===== config.mk =====
export PLATFORM = ihp-sg13g2
export DESIGN_NAME = instr_encoder_flat
export DESIGN_NICKNAME = d
export VERILOG_FILES = /design/src/rtl/instr_encoder_if.sv /design/src/rtl/instr_encoder.sv /design/src/flat_wrapper.sv
export SDC_FILE = /design/constraint.sdc
export NUM_CORES = 1
export LEC_CHECK = 0
export BUFFER_PORTS_ARGS = -buffer_cell sg13g2_buf_2
export CAP_MARGIN = 40
export CELL_PAD_IN_SITES_DETAIL_PLACEMENT = 0
export CELL_PAD_IN_SITES_GLOBAL_PLACEMENT = 1
export CORE_ASPECT_RATIO = 1.75
export CORE_MARGIN = 20
export CORE_UTILIZATION = 37
export DETAILED_ROUTE_END_ITERATION = 10
export GPL_TIMING_DRIVEN = 0
export PLACE_DENSITY = 0.81
export SYNTH_ARGS = -nofsm -noshare
export SYNTH_HDL_FRONTEND = slang
export SYNTH_SLANG_ARGS = --single-unit

===== constraint.sdc =====
create_clock -name clk_i -period 1.3 [get_ports clk_i]
set_input_delay 0.13 -clock clk_i [delete_from_list [all_inputs] [get_ports clk_i]]
set_output_delay 0.13 -clock clk_i [all_outputs]
set_load 0.05 [all_outputs]

===== src/rtl/instr_encoder_if.sv =====
// Instruction encoder bus: upstream field handshake plus the write port into
// instruction memory. The master side is the environment (field source and
// memory); the slave side is the encoder.
interface instr_encoder_if #(
    parameter int n  = 32,
    parameter int AW = 8
) ();
    logic          start_i;
    logic          in_valid_i;
    logic          in_ready_o;
    logic [2:0]    fmt_i;
    logic [4:0]    opcode_i;
    logic [4:0]    rd_addr_i;
    logic [4:0]    rs1_addr_i;
    logic [4:0]    rs2_addr_i;
    logic [3:0]    alu_op_i;
    logic [n-1:0]  imm_i;
    logic          last_i;
    logic          mem_wr_o;
    logic          mem_ready_i;
    logic [AW+1:0] mem_addr_o;
    logic [n-1:0]  mem_wdata_o;
    logic [AW:0]   count_o;
    logic          busy_o;
    logic          done_o;
    logic          err_o;

    modport slave (
        input  start_i, in_valid_i, fmt_i, opcode_i, rd_addr_i, rs1_addr_i,
               rs2_addr_i, alu_op_i, imm_i, last_i, mem_ready_i,
        output in_ready_o, mem_wr_o, mem_addr_o, mem_wdata_o, count_o,
               busy_o, done_o, err_o
    );

    modport master (
        output start_i, in_valid_i, fmt_i, opcode_i, rd_addr_i, rs1_addr_i,
               rs2_addr_i, alu_op_i, imm_i, last_i, mem_ready_i,
        input  in_ready_o, mem_wr_o, mem_addr_o, mem_wdata_o, count_o,
               busy_o, done_o, err_o
    );
endinterface


===== src/rtl/instr_encoder.sv =====
// RV32 instruction encoder: packs decoded instruction fields into 32-bit
// words and streams them into instruction memory, one word per cycle, with a
// single registered output stage held stable under memory back-pressure.
module instr_encoder #(
    parameter int n     = 32,
    parameter int DEPTH = 256
) (
    input  logic            clk_i,
    input  logic            rst_ni,
    instr_encoder_if.slave  bus
);
    localparam int AW = $clog2(DEPTH);

    typedef enum logic [1:0] {IDLE, RUN, DRAIN, DONE} state_t;

    state_t       state;
    logic [AW:0]  count;
    logic [n-1:0] wdata;
    logic [n-1:0] wdata_next;
    logic [31:0]  enc;
    logic         mem_wr;
    logic         busy;
    logic         done;
    logic         err;
    logic         full;
    logic         in_ready;
    logic         accept;
    logic         wr_fire;
    logic         legal;

    // Occupancy counts the word sitting in the output stage as well, so the
    // last free slot can never be claimed twice while a write is in flight.
    assign full     = ({1'b0, count} + (AW+2)'(mem_wr)) >= (AW+2)'(DEPTH);
    assign in_ready = (state == RUN) && !full && (!mem_wr || bus.mem_ready_i);
    assign accept   = bus.in_valid_i && in_ready;
    assign wr_fire  = mem_wr && bus.mem_ready_i;
    assign legal    = (bus.fmt_i <= 3'd5);

    // Pack the fields of the current beat according to its format.
    always_comb begin
        logic [2:0]    f3;
        logic          f7b;
        logic [6:0]    op7;
        logic [4:0]    rd;
        logic [4:0]    rs1;
        logic [4:0]    rs2;
        logic [31:0]   imm;
        f3  = bus.alu_op_i[2:0];
        f7b = bus.alu_op_i[3];
        op7 = {bus.opcode_i, 2'b11};
        rd  = bus.rd_addr_i;
        rs1 = bus.rs1_addr_i;
        rs2 = bus.rs2_addr_i;
        imm = bus.imm_i[31:0];
        enc = '0;
        case (bus.fmt_i)
            3'd0: enc = {1'b0, f7b, 5'b0, rs2, rs1, f3, rd, op7};
            3'd1: begin
                // Shift-immediates carry funct7 in the upper bits and a
                // 5-bit shift amount in place of the rest of the immediate.
                if (f3 == 3'b001 || f3 == 3'b101)
                    enc = {1'b0, f7b, 5'b0, imm[4:0], rs1, f3, rd, op7};
                else
                    enc = {imm[11:0], rs1, f3, rd, op7};
            end
            3'd2: enc = {imm[11:5], rs2, rs1, f3, imm[4:0], op7};
            3'd3: enc = {imm[12], imm[10:5], rs2, rs1, f3, imm[4:1], imm[11], op7};
            3'd4: enc = {imm[31:12], rd, op7};
            3'd5: enc = {imm[20], imm[10:1], imm[11], imm[19:12], rd, op7};
            default: enc = '0;
        endcase
        wdata_next        = '0;
        wdata_next[31:0]  = enc;
    end

    // Session FSM, output stage and write accounting.
    always_ff @(posedge clk_i or negedge rst_ni) begin
        if (!rst_ni) begin
            state  <= IDLE;
            count  <= '0;
            wdata  <= '0;
            mem_wr <= 1'b0;
            busy   <= 1'b0;
            done   <= 1'b0;
            err    <= 1'b0;
        end else begin
            if (wr_fire) begin
                mem_wr <= 1'b0;
                count  <= count + 1'b1;
            end
            // A new beat refills the stage on the same edge the old word
            // leaves it, giving one word per cycle under a ready memory.
            if (accept && legal) begin
                mem_wr <= 1'b1;
                wdata  <= wdata_next;
            end
            if (accept && !legal)
                err <= 1'b1;
            case (state)
                IDLE, DONE: begin
                    if (bus.start_i) begin
                        state <= RUN;
                        count <= '0;
                        err   <= 1'b0;
                        busy  <= 1'b1;
                        done  <= 1'b0;
                    end
                end
                RUN: begin
                    if (accept && bus.last_i) begin
                        state <= DRAIN;
                    end else if (count == (AW+1)'(DEPTH)) begin
                        // Memory exhausted before the final beat: stop
                        // rather than wrap onto earlier words.
                        state <= DONE;
                        err   <= 1'b1;
                        busy  <= 1'b0;
                        done  <= 1'b1;
                    end
                end
                DRAIN: begin
                    if (!mem_wr || wr_fire) begin
                        state <= DONE;
                        busy  <= 1'b0;
                        done  <= 1'b1;
                    end
                end
                default: state <= IDLE;
            endcase
        end
    end

    assign bus.in_ready_o  = in_ready;
    assign bus.mem_wr_o    = mem_wr;
    assign bus.mem_addr_o  = {count[AW-1:0], 2'b00};
    assign bus.mem_wdata_o = wdata;
    assign bus.count_o     = count;
    assign bus.busy_o      = busy;
    assign bus.done_o      = done;
    assign bus.err_o       = err;
endmodule


===== src/flat_wrapper.sv =====
// flat-port wrapper written by rule: the top's interface ports become plain ports
module instr_encoder_flat 
#(
    parameter int n     = 32,
    parameter int DEPTH = 256
)
  (clk_i, rst_ni, bus_start_i, bus_in_valid_i, bus_fmt_i, bus_opcode_i, bus_rd_addr_i, bus_rs1_addr_i, bus_rs2_addr_i, bus_alu_op_i, bus_imm_i, bus_last_i, bus_mem_ready_i, bus_in_ready_o, bus_mem_wr_o, bus_mem_addr_o, bus_mem_wdata_o, bus_count_o, bus_busy_o, bus_done_o, bus_err_o);
  instr_encoder_if #(.n(n), .AW(8)) bus_i ();
  input  logic clk_i;
  input  logic rst_ni;
  input wire logic [$bits(bus_i.start_i)-1:0] bus_start_i;
  input wire logic [$bits(bus_i.in_valid_i)-1:0] bus_in_valid_i;
  input wire logic [$bits(bus_i.fmt_i)-1:0] bus_fmt_i;
  input wire logic [$bits(bus_i.opcode_i)-1:0] bus_opcode_i;
  input wire logic [$bits(bus_i.rd_addr_i)-1:0] bus_rd_addr_i;
  input wire logic [$bits(bus_i.rs1_addr_i)-1:0] bus_rs1_addr_i;
  input wire logic [$bits(bus_i.rs2_addr_i)-1:0] bus_rs2_addr_i;
  input wire logic [$bits(bus_i.alu_op_i)-1:0] bus_alu_op_i;
  input wire logic [$bits(bus_i.imm_i)-1:0] bus_imm_i;
  input wire logic [$bits(bus_i.last_i)-1:0] bus_last_i;
  input wire logic [$bits(bus_i.mem_ready_i)-1:0] bus_mem_ready_i;
  output wire logic [$bits(bus_i.in_ready_o)-1:0] bus_in_ready_o;
  output wire logic [$bits(bus_i.mem_wr_o)-1:0] bus_mem_wr_o;
  output wire logic [$bits(bus_i.mem_addr_o)-1:0] bus_mem_addr_o;
  output wire logic [$bits(bus_i.mem_wdata_o)-1:0] bus_mem_wdata_o;
  output wire logic [$bits(bus_i.count_o)-1:0] bus_count_o;
  output wire logic [$bits(bus_i.busy_o)-1:0] bus_busy_o;
  output wire logic [$bits(bus_i.done_o)-1:0] bus_done_o;
  output wire logic [$bits(bus_i.err_o)-1:0] bus_err_o;
  assign bus_i.start_i = bus_start_i;
  assign bus_i.in_valid_i = bus_in_valid_i;
  assign bus_i.fmt_i = bus_fmt_i;
  assign bus_i.opcode_i = bus_opcode_i;
  assign bus_i.rd_addr_i = bus_rd_addr_i;
  assign bus_i.rs1_addr_i = bus_rs1_addr_i;
  assign bus_i.rs2_addr_i = bus_rs2_addr_i;
  assign bus_i.alu_op_i = bus_alu_op_i;
  assign bus_i.imm_i = bus_imm_i;
  assign bus_i.last_i = bus_last_i;
  assign bus_i.mem_ready_i = bus_mem_ready_i;
  assign bus_in_ready_o = bus_i.in_ready_o;
  assign bus_mem_wr_o = bus_i.mem_wr_o;
  assign bus_mem_addr_o = bus_i.mem_addr_o;
  assign bus_mem_wdata_o = bus_i.mem_wdata_o;
  assign bus_count_o = bus_i.count_o;
  assign bus_busy_o = bus_i.busy_o;
  assign bus_done_o = bus_i.done_o;
  assign bus_err_o = bus_i.err_o;
  instr_encoder #(.n(n), .DEPTH(DEPTH)) u_core (.clk_i(clk_i), .rst_ni(rst_ni), .bus(bus_i));
endmodule

* Word level (Yosys, flattened, before mapping)
Index checks and enable logic that the tools add are counted.
Operators by class: reductions and logical operators 19, order comparisons 2, multiplexer cells 27, $add $sub $neg 2, equality and inequality tests 16
Operators by type and width (count):
- case mux 32 bit (6 select lines) | 1
- 2-to-1 mux 32 bit | 1
- 2-to-1 mux 9 bit | 3
- 2-to-1 mux 1 bit | 14
- adder 9 x 1 -> 10 bit | 1
- greater-or-equal comparator 10 x 9 -> 1 bit, second input constant | 1
- adder 9 x 1 -> 9 bit, second input constant | 1
- equality test 3 bit, second input constant | 3
- equality test 9 bit, second input constant | 1
- 2-to-1 mux 2 bit | 4
- logical AND 1 bit | 7
- equality test 3 x 1 -> 1 bit, second input constant | 2
- equality test 3 x 2 -> 1 bit, second input constant | 2
- != test 2 bit, second input constant | 3
- case mux 1 bit (3 select lines) | 2
- case mux 2 bit (3 select lines) | 1
- equality test 2 bit, second input constant | 2
- AND reduction 4 bit | 1
- <= comparator 3 bit, second input constant | 1
- logical NOT 1 bit | 3
- logical NOT 3 bit | 1
- logical OR 1 bit | 3
- != test 3 bit, second input constant | 1
- AND reduction 3 bit | 1
- 6 further kinds | 6
Word-level totals: logic and storage cells 73, input port bits 65, flip-flop bits (word level) 47, output and inout port bits 56

* Logic depth before layout (Yosys ltp)
Gate-level depths: netlist of run 1.
depth in word-level cells 11, depth in mapped cells 7, mapped depth without buffers 5

* Worst setup path after synthesis of run 1
OpenSTA, ideal clock, no wires.
path type reg2reg, start point register u_core.mem_wr (netlist: u_core.bus.mem_wr_o), end point register u_core.wdata[5] (netlist: u_core.bus.mem_wdata_o[5]), clock period less this slack 1.260 ns, library setup time 0.123 ns, required time 1.177 ns, path buffers 2, stages on the path, launching flop included 7, path slack 0.040 ns, arrival time 1.136 ns, cells stage by stage dfrbpq_1 > nor2b_1 > or3_1 > nor4_2 > buf_8 > buf_8 > mux2_1
On the way: word-level cells in the longest chain between the ends 7, elaborated cells between the ends (all ways) 9, classes of those cells 1 x add/sub; 1 x order compare; 7 x reduce/logical
Ends and longest elaborated chain:
- start: declaration | line instr_encoder.sv:21 | logic mem_wr;
- start signal: assignment | line instr_encoder.sv:82 | mem_wr <= 1'b0;
- start signal: assignment | line instr_encoder.sv:88 | mem_wr <= 1'b0;
- start signal: assignment | line instr_encoder.sv:94 | mem_wr <= 1'b1;
- adder 9 x 1 -> 10 bit | line instr_encoder.sv:33 | assign full = ({1'b0, count} + (AW+2)'(mem_wr)) >= (AW+2)'(DEPTH);
- greater-or-equal comparator 10 x 9 -> 1 bit | line instr_encoder.sv:33
- logical NOT 1 bit | line instr_encoder.sv:34 | assign in_ready = (state == RUN) && !full && (!mem_wr || bus.mem_ready_i);
- logical AND 1 bit | line instr_encoder.sv:34
- logical AND 1 bit (*) | line instr_encoder.sv:34
- logical AND 1 bit (*) | line instr_encoder.sv:35 | assign accept = bus.in_valid_i && in_ready;
- logical AND 1 bit (*) | line instr_encoder.sv:93 | if (accept && legal) begin
- end signal: assignment | line instr_encoder.sv:95 | wdata <= wdata_next;
- end: declaration | line instr_encoder.sv:18 | logic [n-1:0] wdata;
Mark *: on every way between the ends. The rest lies on a longest branch, timed or not. A chain may end at the register's enable or synchronous reset.

* Worst setup path after layout of run 1
start point register u_core.count[1] (netlist: u_core.bus.count_o[1]), end point register u_core.wdata[13] (netlist: u_core.bus.mem_wdata_o[13])
On the way: word-level cells in the longest chain between the ends 7
Ends and longest elaborated chain:
- start: declaration | line instr_encoder.sv:17 | logic [AW:0] count;
- start signal: assignment | line instr_encoder.sv:89 | count <= count + 1'b1;
- adder 9 x 1 -> 10 bit | line instr_encoder.sv:33
- greater-or-equal comparator 10 x 9 -> 1 bit | line instr_encoder.sv:33
- logical NOT 1 bit | line instr_encoder.sv:34
- logical AND 1 bit (2 in series) | line instr_encoder.sv:34
- logical AND 1 bit | line instr_encoder.sv:35
- logical AND 1 bit | line instr_encoder.sv:93
No other way between the ends.

==> results of run 1 <==
## cells in the mapped netlist
library cell	number	area (µm²)
sg13g2_dfrbpq_1	46	2250
sg13g2_nor2_1	24	174
sg13g2_nand3_1	21	191
sg13g2_a21oi_1	19	172
sg13g2_nand2_1	19	138
sg13g2_nand2b_1	19	172
sg13g2_buf_1	18	131
sg13g2_nor2b_1	17	154
sg13g2_a22oi_1	16	174
sg13g2_nand4_1	13	142
sg13g2_mux2_1	12	218
sg13g2_o21ai_1	7	63.5
sg13g2_inv_1	6	32.7
sg13g2_nand3b_1	6	76.2
sg13g2_xor2_1	5	72.6
sg13g2_buf_8	4	94.3
sg13g2_xnor2_1	4	58.1
sg13g2_buf_2	3	27.2
sg13g2_nor3_1	3	27.2
sg13g2_or2_1	3	27.2
sg13g2_nor4_2	2	43.5
sg13g2_a21o_1	1	12.7
sg13g2_a221oi_1	1	14.5
sg13g2_and2_1	1	9.07
sg13g2_and3_1	1	12.7
sg13g2_buf_4	1	14.5
sg13g2_nor2b_2	1	12.7
sg13g2_nor3_2	1	16.3
sg13g2_nor4_1	1	10.9
sg13g2_or3_1	1	12.7
sg13g2_tielo	1	7.26
## cells by family (layout without fill, tap and decap cells)
| group | Yosys count | count (layout) | synth area share [%] |
|---|---|---|---|
| xor gates and xnor gates | 9 | 9 | 2.86 |
| and+or+nand+nor | 133 | 133 | 26.7 |
| muxes | 12 | 12 | 4.77 |
| buffers and inverters | 32 | 202 | 6.56 |
| other | 1 | 2 | 0.159 |
| DFF | 46 | 46 | 49.4 |
| AOI/OAI and AO/OA | 44 | 44 | 9.57 |
## area by class of cell
type / instances / area [µm²] / area share (%)
clock inverter: 2 / 10.9 / 0.171
tie: 2 / 14.5 / 0.228
clock buffer: 9 / 212 / 3.34
inverter: 6 / 32.7 / 0.514
multi-input combinational: 198 / 2020 / 31.7
timing repair buffer: 160 / 1540 / 24.2
sequential: 46 / 2270 / 35.7
buffer: 25 / 265 / 4.17
## flip-flops by register name, indices dropped and copies added, names as in the netlist
signal and cells:
u_core.bus.mem_wdata_o 31, u_core.bus.count_o 9, u_core.state 2, u_core.bus.busy_o 1, u_core.bus.done_o 1, u_core.bus.err_o 1
u_core.bus.mem_wr_o 1
## per-layer routing
layer   GRT usage (%)  part of all wire (%)  vias to the layer above
Metal1              -                     -                     1342
Metal4         0.0416                   1.7                        0
Metal3           10.4                    38                       28
Metal2           22.3                    60                     1148
Metal5              0                     0                        -
## repair_timing
item,4_1_cts,5_1_grt
setup buffers,13,8
pin swaps,7,10
setup endpoints to repair,31,25
resized for setup,28,7
## worst paths after layout
path,endpoint,cells after the start,slack [ns]
worst max register to register,u_core.bus.mem_wdata_o[13],9,0.03
worst min register to register,u_core.bus.mem_wdata_o[7],2,0.30
min in group asynchronous,u_core.bus.mem_wdata_o[6],2,0.33
worst max-delay path,u_core.bus.mem_wdata_o[13],9,0.03
max in group asynchronous,u_core.bus.mem_wdata_o[31],4,0.36
worst min-delay path,u_core.state[0],2,0.1
## power by group through the flow
stage	logic [mW]	clock network, mW	registers, mW
3_5_place_dp	2.49	0	2.94
5_1_grt	2.95	0.933	2.95
2_1_floorplan	0.813	0	3.77
4_1_cts	2.70	0.887	2.90
3_3_place_gp	2.42	0	2.93
6_report	2.78	0.874	2.90
## metrics by stage
stage / hold WS, ns / std cells / area, µm² / power [mW] / setup slack (ns)
2_1_floorplan: 0.202 / 278 / 4570 / 4.58 / 0.0404
4_1_cts: 0.0940 / 441 / 6230 / 6.49 / 0.00201
5_1_grt: 0.0884 / 448 / 6360 / 6.83 / -0.0740
6_report: 0.0987 / 448 / 6360 / 6.55 / 0.0309
3_5_place_dp: 0.281 / 417 / 5800 / 5.43 / -0.472
3_3_place_gp: 0.273 / 396 / 5640 / 5.35 / 0.0454
==> results by group, run 1 <==
STA
  – Final slew viol count: 0
  – Post-layout min period: around 1.3 ns
  – Final number of setup-violating endpoints: 0
  – RSZ-0062 raised after global routing: yes
  – Worst Skew: 0.00331 ns
  – Sum of negative setup slack: 0 ns
  – Number of failing hold endpoints at the final stage: 0
  – Period utilization: 97.6%
  – Transition at the pin with the smallest max-transition slack: 0.316 ns
  – Worst slew margin: 87.4%
  – Max-fanout violation count: 0
  – Highest Clock Rate: 788 MHz

GRT
  – Initial antenna violation count: 0
  – Global-route wire length before repair: 19.4 mm
  – Global router's overall resource usage: around 7.7%
  – Pin count of the biggest net entering global routing: 9
  – Total congestion overflow: 0
  – Number of global-route vias before repair: around 2,700

Power and ir drop
  – Combinational share of power: 42.4%
  – Clock network fraction of design power: between 10% and 20%
  – Part of the power in registers: 44.3%
  – Switching power total: 2.29 mW
  – Cell internal power dissipation: 4.26 mW
  – Max rail drop VDD: 6.63 mV
  – Leakage dissipation: between 300 and 400 nW
  – Switching part of the total: 35.0%
  – Pwr Density: between 1000 and 1500 nW/µm²

Logic synthesis
  – Post-synth cell types: 31
  – Count of state elements after synthesis: 46
  – Mapped Cells: 277
  – Post-synthesis sequential area ratio: 49.4%
  – Yosys warning total: 1
  – Cell area after synthesis: 4570 µm²
  – Average size of a mapped cell: 16.5 µm²

Floorplanning
  – Die Span X: 124 µm
  – Tap Cells: 0
  – Initial Utilization: 38.1%
  – Core outline area: 12,000 µm²
  – Placement Rows: 38
  – Die boundary height: 187 µm
  – Number of top-level pins: around 120
  – Die area: 23,200 µm²

Drt
  – Number of vias after detailed routing: 2,518
  – WL Metal3: around 5.0 mm
  – Total iterations of the first detailed-routing run: 4
  – Average detailed-routed wire length per instance: between 20 and 30 µm
  – Routed wire length on Metal4: 224 µm
  – Iteration-0 DRC Markers: about 100
  – Metal2 layer wirelength in the final routing: 7.81 mm
  – DRC errors left: 0
  – Residual antenna-violating net count after detailed routing: 0
  – Overall routed net length: 13.1 mm
  – Via count normalized by instance count: 5.62

Cells and area
  – Commonest non-fill, non-tap cells in the layout: 124 x sg13g2_buf_2, 49 x sg13g2_buf_1, 38 x sg13g2_dfrbpq_1
  – Number of nets in the layout: 513
  – Final Core Density: between 50 and 60%
  – Final-layout fill cell count: 730
  – Layout Area Growth over Synthesis: 39.2%
  – Leading cell type in the layout, fill and taps excluded: sg13g2_buf_2
  – Number of diodes added for antenna fixing: 0
  – Fraction of layout instances using a drive strength above 1: 35.5%

Setup path
  – Buffers and inverters on the worst path: 4
  – Most Frequent Cell on Critical Path: sg13g2_buf_16
  – Worst Path Arrival: 1.32 ns
  – Reg-to-reg critical path startpoint: u_core.bus.count_o[1]
  – Critical path's largest stage delay: 0.26 ns
  – Critical path's slowest cell: sg13g2_nor4_2
  – Critical path launch point type: flip-flop
  – Launch point of the critical path: u_core.bus.count_o[1]
  – Kind of end point of the critical path: flip-flop
  – Crit Path Class: flip-flop to flip-flop
  – Max Fanout on Critical Path: 8
  – Top Family by Delay on Critical Path: simple AND/OR/NAND/NOR gates
  – CP Data Required Time: 1.35 ns
  – Sequence of cells on the critical path: nand4_1, nor4_2, nor3_2, buf_8, buf_16, buf_16, buf_16, a22oi_1, nand3_1

Outcome
  – Result of the run: complete, no violations

Placement
  – Detail Placement HPWL: around 10 mm
  – Buffers on Ports: 118
  – Final weighted congestion in routability-driven placement: roughly 0.56

Worst hold path
  – Source of the worst hold timing path: bus_last_i
  – Class of the tightest hold or removal check: input port to flip-flop

Clock tree
  – TritonCTS clock tree: done
  – TritonCTS Sinks: 46
  – Number of hold buffers added after CTS: 0
  – Insertion delay of the later-clocked pin in the worst-skew pair: ~0.17 ns
  – Clock Tree Root: sg13g2_buf_8
  – Buffers from clock root to sink, at most: 2
  – H-Tree Depth: 3
  – Clock-pin slew on the worst setup and hold paths: 0.03 ns
  – Number of buffers added by the clock tree synthesis step: 9

Flow run
  – MaxCap Viol Count: 0
Power figures use the tool's default switching activity.
==> run 2: changes to the inputs <==
--- a/config.mk
+++ b/config.mk
@@ -10,7 +10,7 @@
 export CELL_PAD_IN_SITES_DETAIL_PLACEMENT = 0
 export CELL_PAD_IN_SITES_GLOBAL_PLACEMENT = 1
 export CORE_ASPECT_RATIO = 1.75
-export CORE_MARGIN = 20
+export CORE_MARGIN = 17
 export CORE_UTILIZATION = 37
 export DETAILED_ROUTE_END_ITERATION = 10
 export GPL_TIMING_DRIVEN = 0
==> results by group, run 2 (synthesized netlist as in run 1, its figures left out) <==
Outcome
  – Result of the run: complete, no violations

STA
  – Worst slew margin: 87.1%
  – Number of failing hold endpoints at the final stage: 0
  – Highest Clock Rate: about 800 MHz
  – Transition at the pin with the smallest max-transition slack: 0.324 ns
  – Max-fanout violation count: 0
  – Worst Skew: approximately 0.0033 ns
  – RSZ-0062 raised after global routing: yes
  – Post-layout min period: 1.24 ns
  – Period utilization: 95.5%
  – Final slew viol count: 0
  – Final worst hold slack: 0.109 ns
  – Final number of setup-violating endpoints: 0

Cells and area
  – Max FFs per register: 31
  – Total area of sequential cells: 2270 µm²
  – Final-layout fill cell count: 726
  – Total area of multi-input combinational cells: 2020 µm²
  – Fraction of layout instances using a drive strength above 1: 36.8%
  – Number of nets in the layout: between 500 and 600
  – Commonest non-fill, non-tap cells in the layout: 125 x sg13g2_buf_2, 49 x sg13g2_buf_1, 35 x sg13g2_dfrbpq_1
  – Post-route non-filler standard cell count: around 450
  – Leading cell type in the layout, fill and taps excluded: sg13g2_buf_2
  – Layout Area Growth over Synthesis: 39.1%
  – Number of diodes added for antenna fixing: 0

Setup path
  – Worst Path Arrival: 1.29 ns
  – Critical path's slowest cell: sg13g2_dfrbpq_2
  – Critical path's largest stage delay: 0.19 ns
  – Max Fanout on Critical Path: 7
  – Critical path launch point type: flip-flop
  – Kind of end point of the critical path: flip-flop
  – Sequence of cells on the critical path: buf_8, inv_2, nor4_2, buf_2, buf_1, nor4_2, buf_8, buf_16, buf_1, mux2_1
  – Launch point of the critical path: u_core.bus.mem_wr_o
  – CP Data Required Time: between 1 and 1.5 ns
  – Reg-to-reg critical path startpoint: u_core.bus.mem_wr_o
  – Crit Path Class: flip-flop to flip-flop

Power and ir drop
  – Leakage dissipation: 390 nW
  – Pwr Density: 1020 nW/µm²
  – Max rail drop VDD: 11.6 mV
  – Final Power: 6.49 mW

Drt
  – Residual antenna-violating net count after detailed routing: 0
  – Number of vias after detailed routing: 2,485
  – Routed wire length on Metal4: 107 µm
  – WL Metal3: slightly below 5 mm
  – Average detailed-routed wire length per instance: roughly 28 µm
  – Via count normalized by instance count: roughly 5.5
  – Metal2 layer wirelength in the final routing: 7.47 mm
  – Overall routed net length: 12.4 mm
  – Iteration-0 DRC Markers: roughly 130
  – DRC errors left: 0
  – Total iterations of the first detailed-routing run: 4

Clock tree
  – Number of buffers added by the clock tree synthesis step: 9
  – Insertion delay of the later-clocked pin in the worst-skew pair: around 0.17 ns
  – TritonCTS Sinks: 46
  – H-Tree Depth: 3
  – Buffers from clock root to sink, at most: 2
  – Clock-pin slew on the worst setup and hold paths: 0.03 ns
  – Clock Tree Root: sg13g2_buf_8
  – TritonCTS clock tree: done

Flow run
  – MaxCap Viol Count: 0

GRT
  – Total congestion overflow: 0
  – GRT Max-Usage Layer: Metal2
  – Fraction of Metal2 tracks used by global routing: 22.5%
  – Global router's overall resource usage: 8.06%
  – Global-route Metal3 utilization: 11.1%
  – Global-route wire length before repair: approximately 19 mm
  – Initial antenna violation count: 0
  – Number of global-route vias before repair: ~2,600
  – Pin count of the biggest net entering global routing: 9
  – GR Metal4 Demand/Resource: 0%

Floorplanning
  – Core outline area: approximately 12,000 µm²
  – Number of top-level pins: 121
  – Initial Utilization: a little under two fifths
  – Die area: between 20,000 and 25,000 µm²
  – Die Span X: about 120 µm
  – Tap Cells: 0
  – Die boundary height: between 150 and 200 µm
  – Placement Rows: 38

Placement
  – Detail Placement HPWL: 9.98 mm
  – Final weighted congestion in routability-driven placement: 0.590
  – Buffers on Ports: 118
  – # placed instances: 417

Worst hold path
  – Class of the tightest hold or removal check: input port to flip-flop
  – Source of the worst hold timing path: bus_last_i
[run 2: area by class of cell]
type	instances	share of cell area, %
Clock buffer	9	3.34
Buffer	25	3.97
Inverter	6	0.543
Clock inverter	2	0.171
Tie cell	2	0.229
Sequential cell	46	35.8
Multi-Input combinational cell	198	31.8
Timing Repair Buffer	160	24.1
[run 2: per-layer routing]
metal	part of all wire, %	vias up
Metal1	-	1337
Metal4	0.86	0
Metal2	60	1124
Metal3	39	24
Metal5	0	-
[run 2: metrics by stage]
| step | setup WS, ns | utilization (%) | TNS (ns) | cell area [µm²] |
|---|---|---|---|---|
| 4_1_cts | 0.00485 | 51.7 | 0 | 6200 |
| 3_3_place_gp | 0.0499 | 47.0 | 0 | 5640 |
| 3_5_place_dp | -0.452 | 48.3 | -8.72 | 5800 |
| 2_1_floorplan | 0.0404 | - | 0 | 4570 |
| 6_report | 0.0584 | 52.9 | 0 | 6350 |
| 5_1_grt | -0.0491 | 52.9 | -0.116 | 6350 |
[run 2: what timing repair did]
action / in CTS / in global routing
setup endpoints to repair: 31 / 23
resized for setup: 24 / 14
hold buffers: 0 / 0
pin swaps: 6 / 8
setup buffers: 13 / 8
[run 2: critical path, delay by kind of cell, from the launching register on]
kind                   cells  cell delay (ns)
buffers and inverters      7             0.57
flip-flops                 1             0.19
multiplexers               1             0.17
AND/OR/NAND/NOR            2             0.20
[run 2: path summary, 6_finish.rpt]
check                                             endpoint  slack [ns]  cells after the start
worst max register to register   u_core.bus.mem_wdata_o[4]        0.06                     10
worst max-delay path             u_core.bus.mem_wdata_o[4]        0.06                     10
min in group asynchronous        u_core.bus.mem_wdata_o[8]        0.36                      2
worst min-delay path                       u_core.state[0]        0.11                      2
max in group asynchronous       u_core.bus.mem_wdata_o[27]        0.11                      5
worst min register to register  u_core.bus.mem_wdata_o[29]        0.30                      2
[run 2: power by group]
part	internal, mW	switching [mW]
logic	1.03	1.70
clock network	0.513	0.353
registers	2.69	0.210
total	4.23	2.26
==> run 3: changes to the inputs <==
--- a/config.mk
+++ b/config.mk
@@ -15,6 +15,7 @@
 export DETAILED_ROUTE_END_ITERATION = 10
 export GPL_TIMING_DRIVEN = 0
 export PLACE_DENSITY = 0.81
+export SLEW_MARGIN = 20
 export SYNTH_ARGS = -nofsm -noshare
 export SYNTH_HDL_FRONTEND = slang
 export SYNTH_SLANG_ARGS = --single-unit
==> constraint.sdc (replaced) <==
create_clock -name clk_i -period 1.38 [get_ports clk_i]
set_input_delay 0.138 -clock clk_i [delete_from_list [all_inputs] [get_ports clk_i]]
set_output_delay 0.138 -clock clk_i [all_outputs]
set_load 0.05 [all_outputs]
==> results by group, run 3 (synthesized netlist as in run 1, its figures left out) <==
Floorplanning
  – Die Span X: roughly 120 µm
  – Initial Utilization: 38.1%
  – Die area: 21,300 µm²
  – Placement Rows: 38
  – Core outline area: 12,000 µm²
  – Die boundary height: 181 µm
  – Tap Cells: 0
  – Number of top-level pins: 121

Worst hold path
  – Source of the worst hold timing path: bus_last_i
  – Worst Hold Path EP: u_core.state[0]
  – Class of the tightest hold or removal check: input port to flip-flop
  – Count of cells along the worst hold path: 2

Setup path
  – Buffers and inverters on the worst path: 5
  – CP Data Required Time: 1.43 ns
  – Destination of the worst register-to-register timing path: u_core.bus.mem_wdata_o[5]
  – Critical path's slowest cell: sg13g2_dfrbpq_2
  – Top Family by Delay on Critical Path: buffers and inverters
  – Worst Path Arrival: roughly 1.4 ns
  – Crit Path Class: flip-flop to flip-flop
  – FF-to-FF path depth: 9
  – Most Frequent Cell on Critical Path: sg13g2_buf_8
  – Sequence of cells on the critical path: nor2b_2, or3_1, buf_2, nor4_2, buf_8, buf_8, buf_8, buf_8, mux2_1
  – Reg-to-reg critical path startpoint: u_core.bus.mem_wr_o
  – Reg2Reg Setup Slack: 0.04 ns
  – Critical path's largest stage delay: 0.20 ns
  – Kind of end point of the critical path: flip-flop
  – Critical path launch point type: flip-flop
  – Max Fanout on Critical Path: 8
  – Launch point of the critical path: u_core.bus.mem_wr_o

STA
  – Final slew viol count: 0
  – Worst Skew: 0.00267 ns
  – Worst slew margin: 87.3%
  – Transition at the pin with the smallest max-transition slack: 0.318 ns
  – RSZ-0062 raised after global routing: yes
  – Max-fanout violation count: 0
  – Post-layout min period: 1.34 ns
  – Highest Clock Rate: 747 MHz
  – Period utilization: a little over nine tenths
  – Final number of setup-violating endpoints: 0
  – Number of failing hold endpoints at the final stage: 0
  – Sum of negative setup slack: 0 ns

GRT
  – Pin count of the biggest net entering global routing: 9
  – Global router's overall resource usage: 7.98%
  – Initial antenna violation count: 0
  – Number of global-route vias before repair: ~2,600
  – Global-route wire length before repair: roughly 18 mm
  – Total congestion overflow: 0

Placement
  – Final weighted congestion in routability-driven placement: 0.590
  – Detail Placement HPWL: approximately 10 mm
  – Buffers on Ports: approximately 120

Clock tree
  – TritonCTS Sinks: 46
  – Clock-pin slew on the worst setup and hold paths: 0.03 ns
  – TritonCTS clock tree: done
  – Number of hold buffers added after CTS: 0
  – Buffers from clock root to sink, at most: 2
  – Insertion delay of the later-clocked pin in the worst-skew pair: 0.17 ns
  – Clock Tree Root: sg13g2_buf_8
  – H-Tree Depth: 3
  – Number of buffers added by the clock tree synthesis step: 9

Power and ir drop
  – Pwr Density: 969 nW/µm²
  – Max rail drop VDD: 10.7 mV
  – Final Power: 6.02 mW
  – Leakage dissipation: 396 nW

Cells and area
  – Leading cell type in the layout, fill and taps excluded: sg13g2_buf_2
  – Commonest non-fill, non-tap cells in the layout: 125 x sg13g2_buf_2, 43 x sg13g2_buf_1, 35 x sg13g2_dfrbpq_1
  – Number of nets in the layout: 506
  – Fraction of layout instances using a drive strength above 1: a little over a third
  – Max FFs per register: 31
  – Layout Area Growth over Synthesis: 36.1%
  – Number of diodes added for antenna fixing: 0

Drt
  – Via count normalized by instance count: roughly 5.5
  – Number of vias after detailed routing: 2,441
  – Average detailed-routed wire length per instance: 28.0 µm
  – Residual antenna-violating net count after detailed routing: 0
  – Overall routed net length: about 12 mm
  – Iteration-0 DRC Markers: 129
  – DRC errors left: 0
  – Total iterations of the first detailed-routing run: 4

Flow run
  – MaxCap Viol Count: 0

Outcome
  – Result of the run: complete, no violations
[run 3: cell type report]
| cell class | count | area (µm²) |
|---|---|---|
| fillers | 732 | 5780 |
| flip-flops and latches | 46 | 2270 |
| multi-input cells | 198 | 2020 |
| repair buffers | 152 | 1390 |
| plain buffers | 26 | 267 |
| clock buffers | 9 | 212 |
| inverters | 6 | 32.7 |
| tie cells | 2 | 14.5 |
| clock inverters | 2 | 10.9 |
[run 3: metrics by stage]
step	area, µm²	std cells	hold WS (ns)	util (%)	setup WS [ns]
2_1_floorplan	4570	278	0.210	-	0.120
3_3_place_gp	5640	396	0.281	47.0	0.130
3_5_place_dp	5800	417	0.292	48.3	-0.372
4_1_cts	6120	434	0.105	51.0	0.0116
5_1_grt	6210	441	0.119	51.8	-0.00939
6_report	6210	441	0.117	51.8	0.0416
[run 3: timing repair]
| item | CTS | global route |
|---|---|---|
| gates cloned | 0 | 0 |
| endpoints found under the setup margin | 29 | 17 |
| gates resized for setup | 17 | 11 |
| pin swaps | 5 | 6 |
| setup buffers | 6 | 7 |
[run 3: report_power, final]
group	internal, mW	switching [mW]	total, mW
registers	2.54	0.217	2.75
clock network	0.483	0.333	0.817
logic	0.894	1.56	2.45
[run 3: metal layers]
| layer | routed length, µm | global-route usage (%) |
|---|---|---|
| Metal4 | 94 | 0 |
| Metal3 | 4830 | 11.0 |
| Metal5 | 0 | 0 |
| Metal2 | 7420 | 22.2 |
[run 3: how the worst max path moves through the flow]
| stage | endpoint | slack, ns | cells after the start |
|---|---|---|---|
| floorplan | u_core.bus.mem_wdata_o[5] | 0.12 | 6 |
| global placement | u_core.bus.mem_wdata_o[6] | 0.13 | 6 |
| detailed placement | u_core.bus.mem_wdata_o[5] | -0.37 | 8 |
| CTS | u_core.bus.mem_wdata_o[10] | 0.01 | 9 |
| global route | u_core.bus.mem_wdata_o[6] | -0.009 | 9 |
| finish | u_core.bus.mem_wdata_o[5] | 0.04 | 9 |
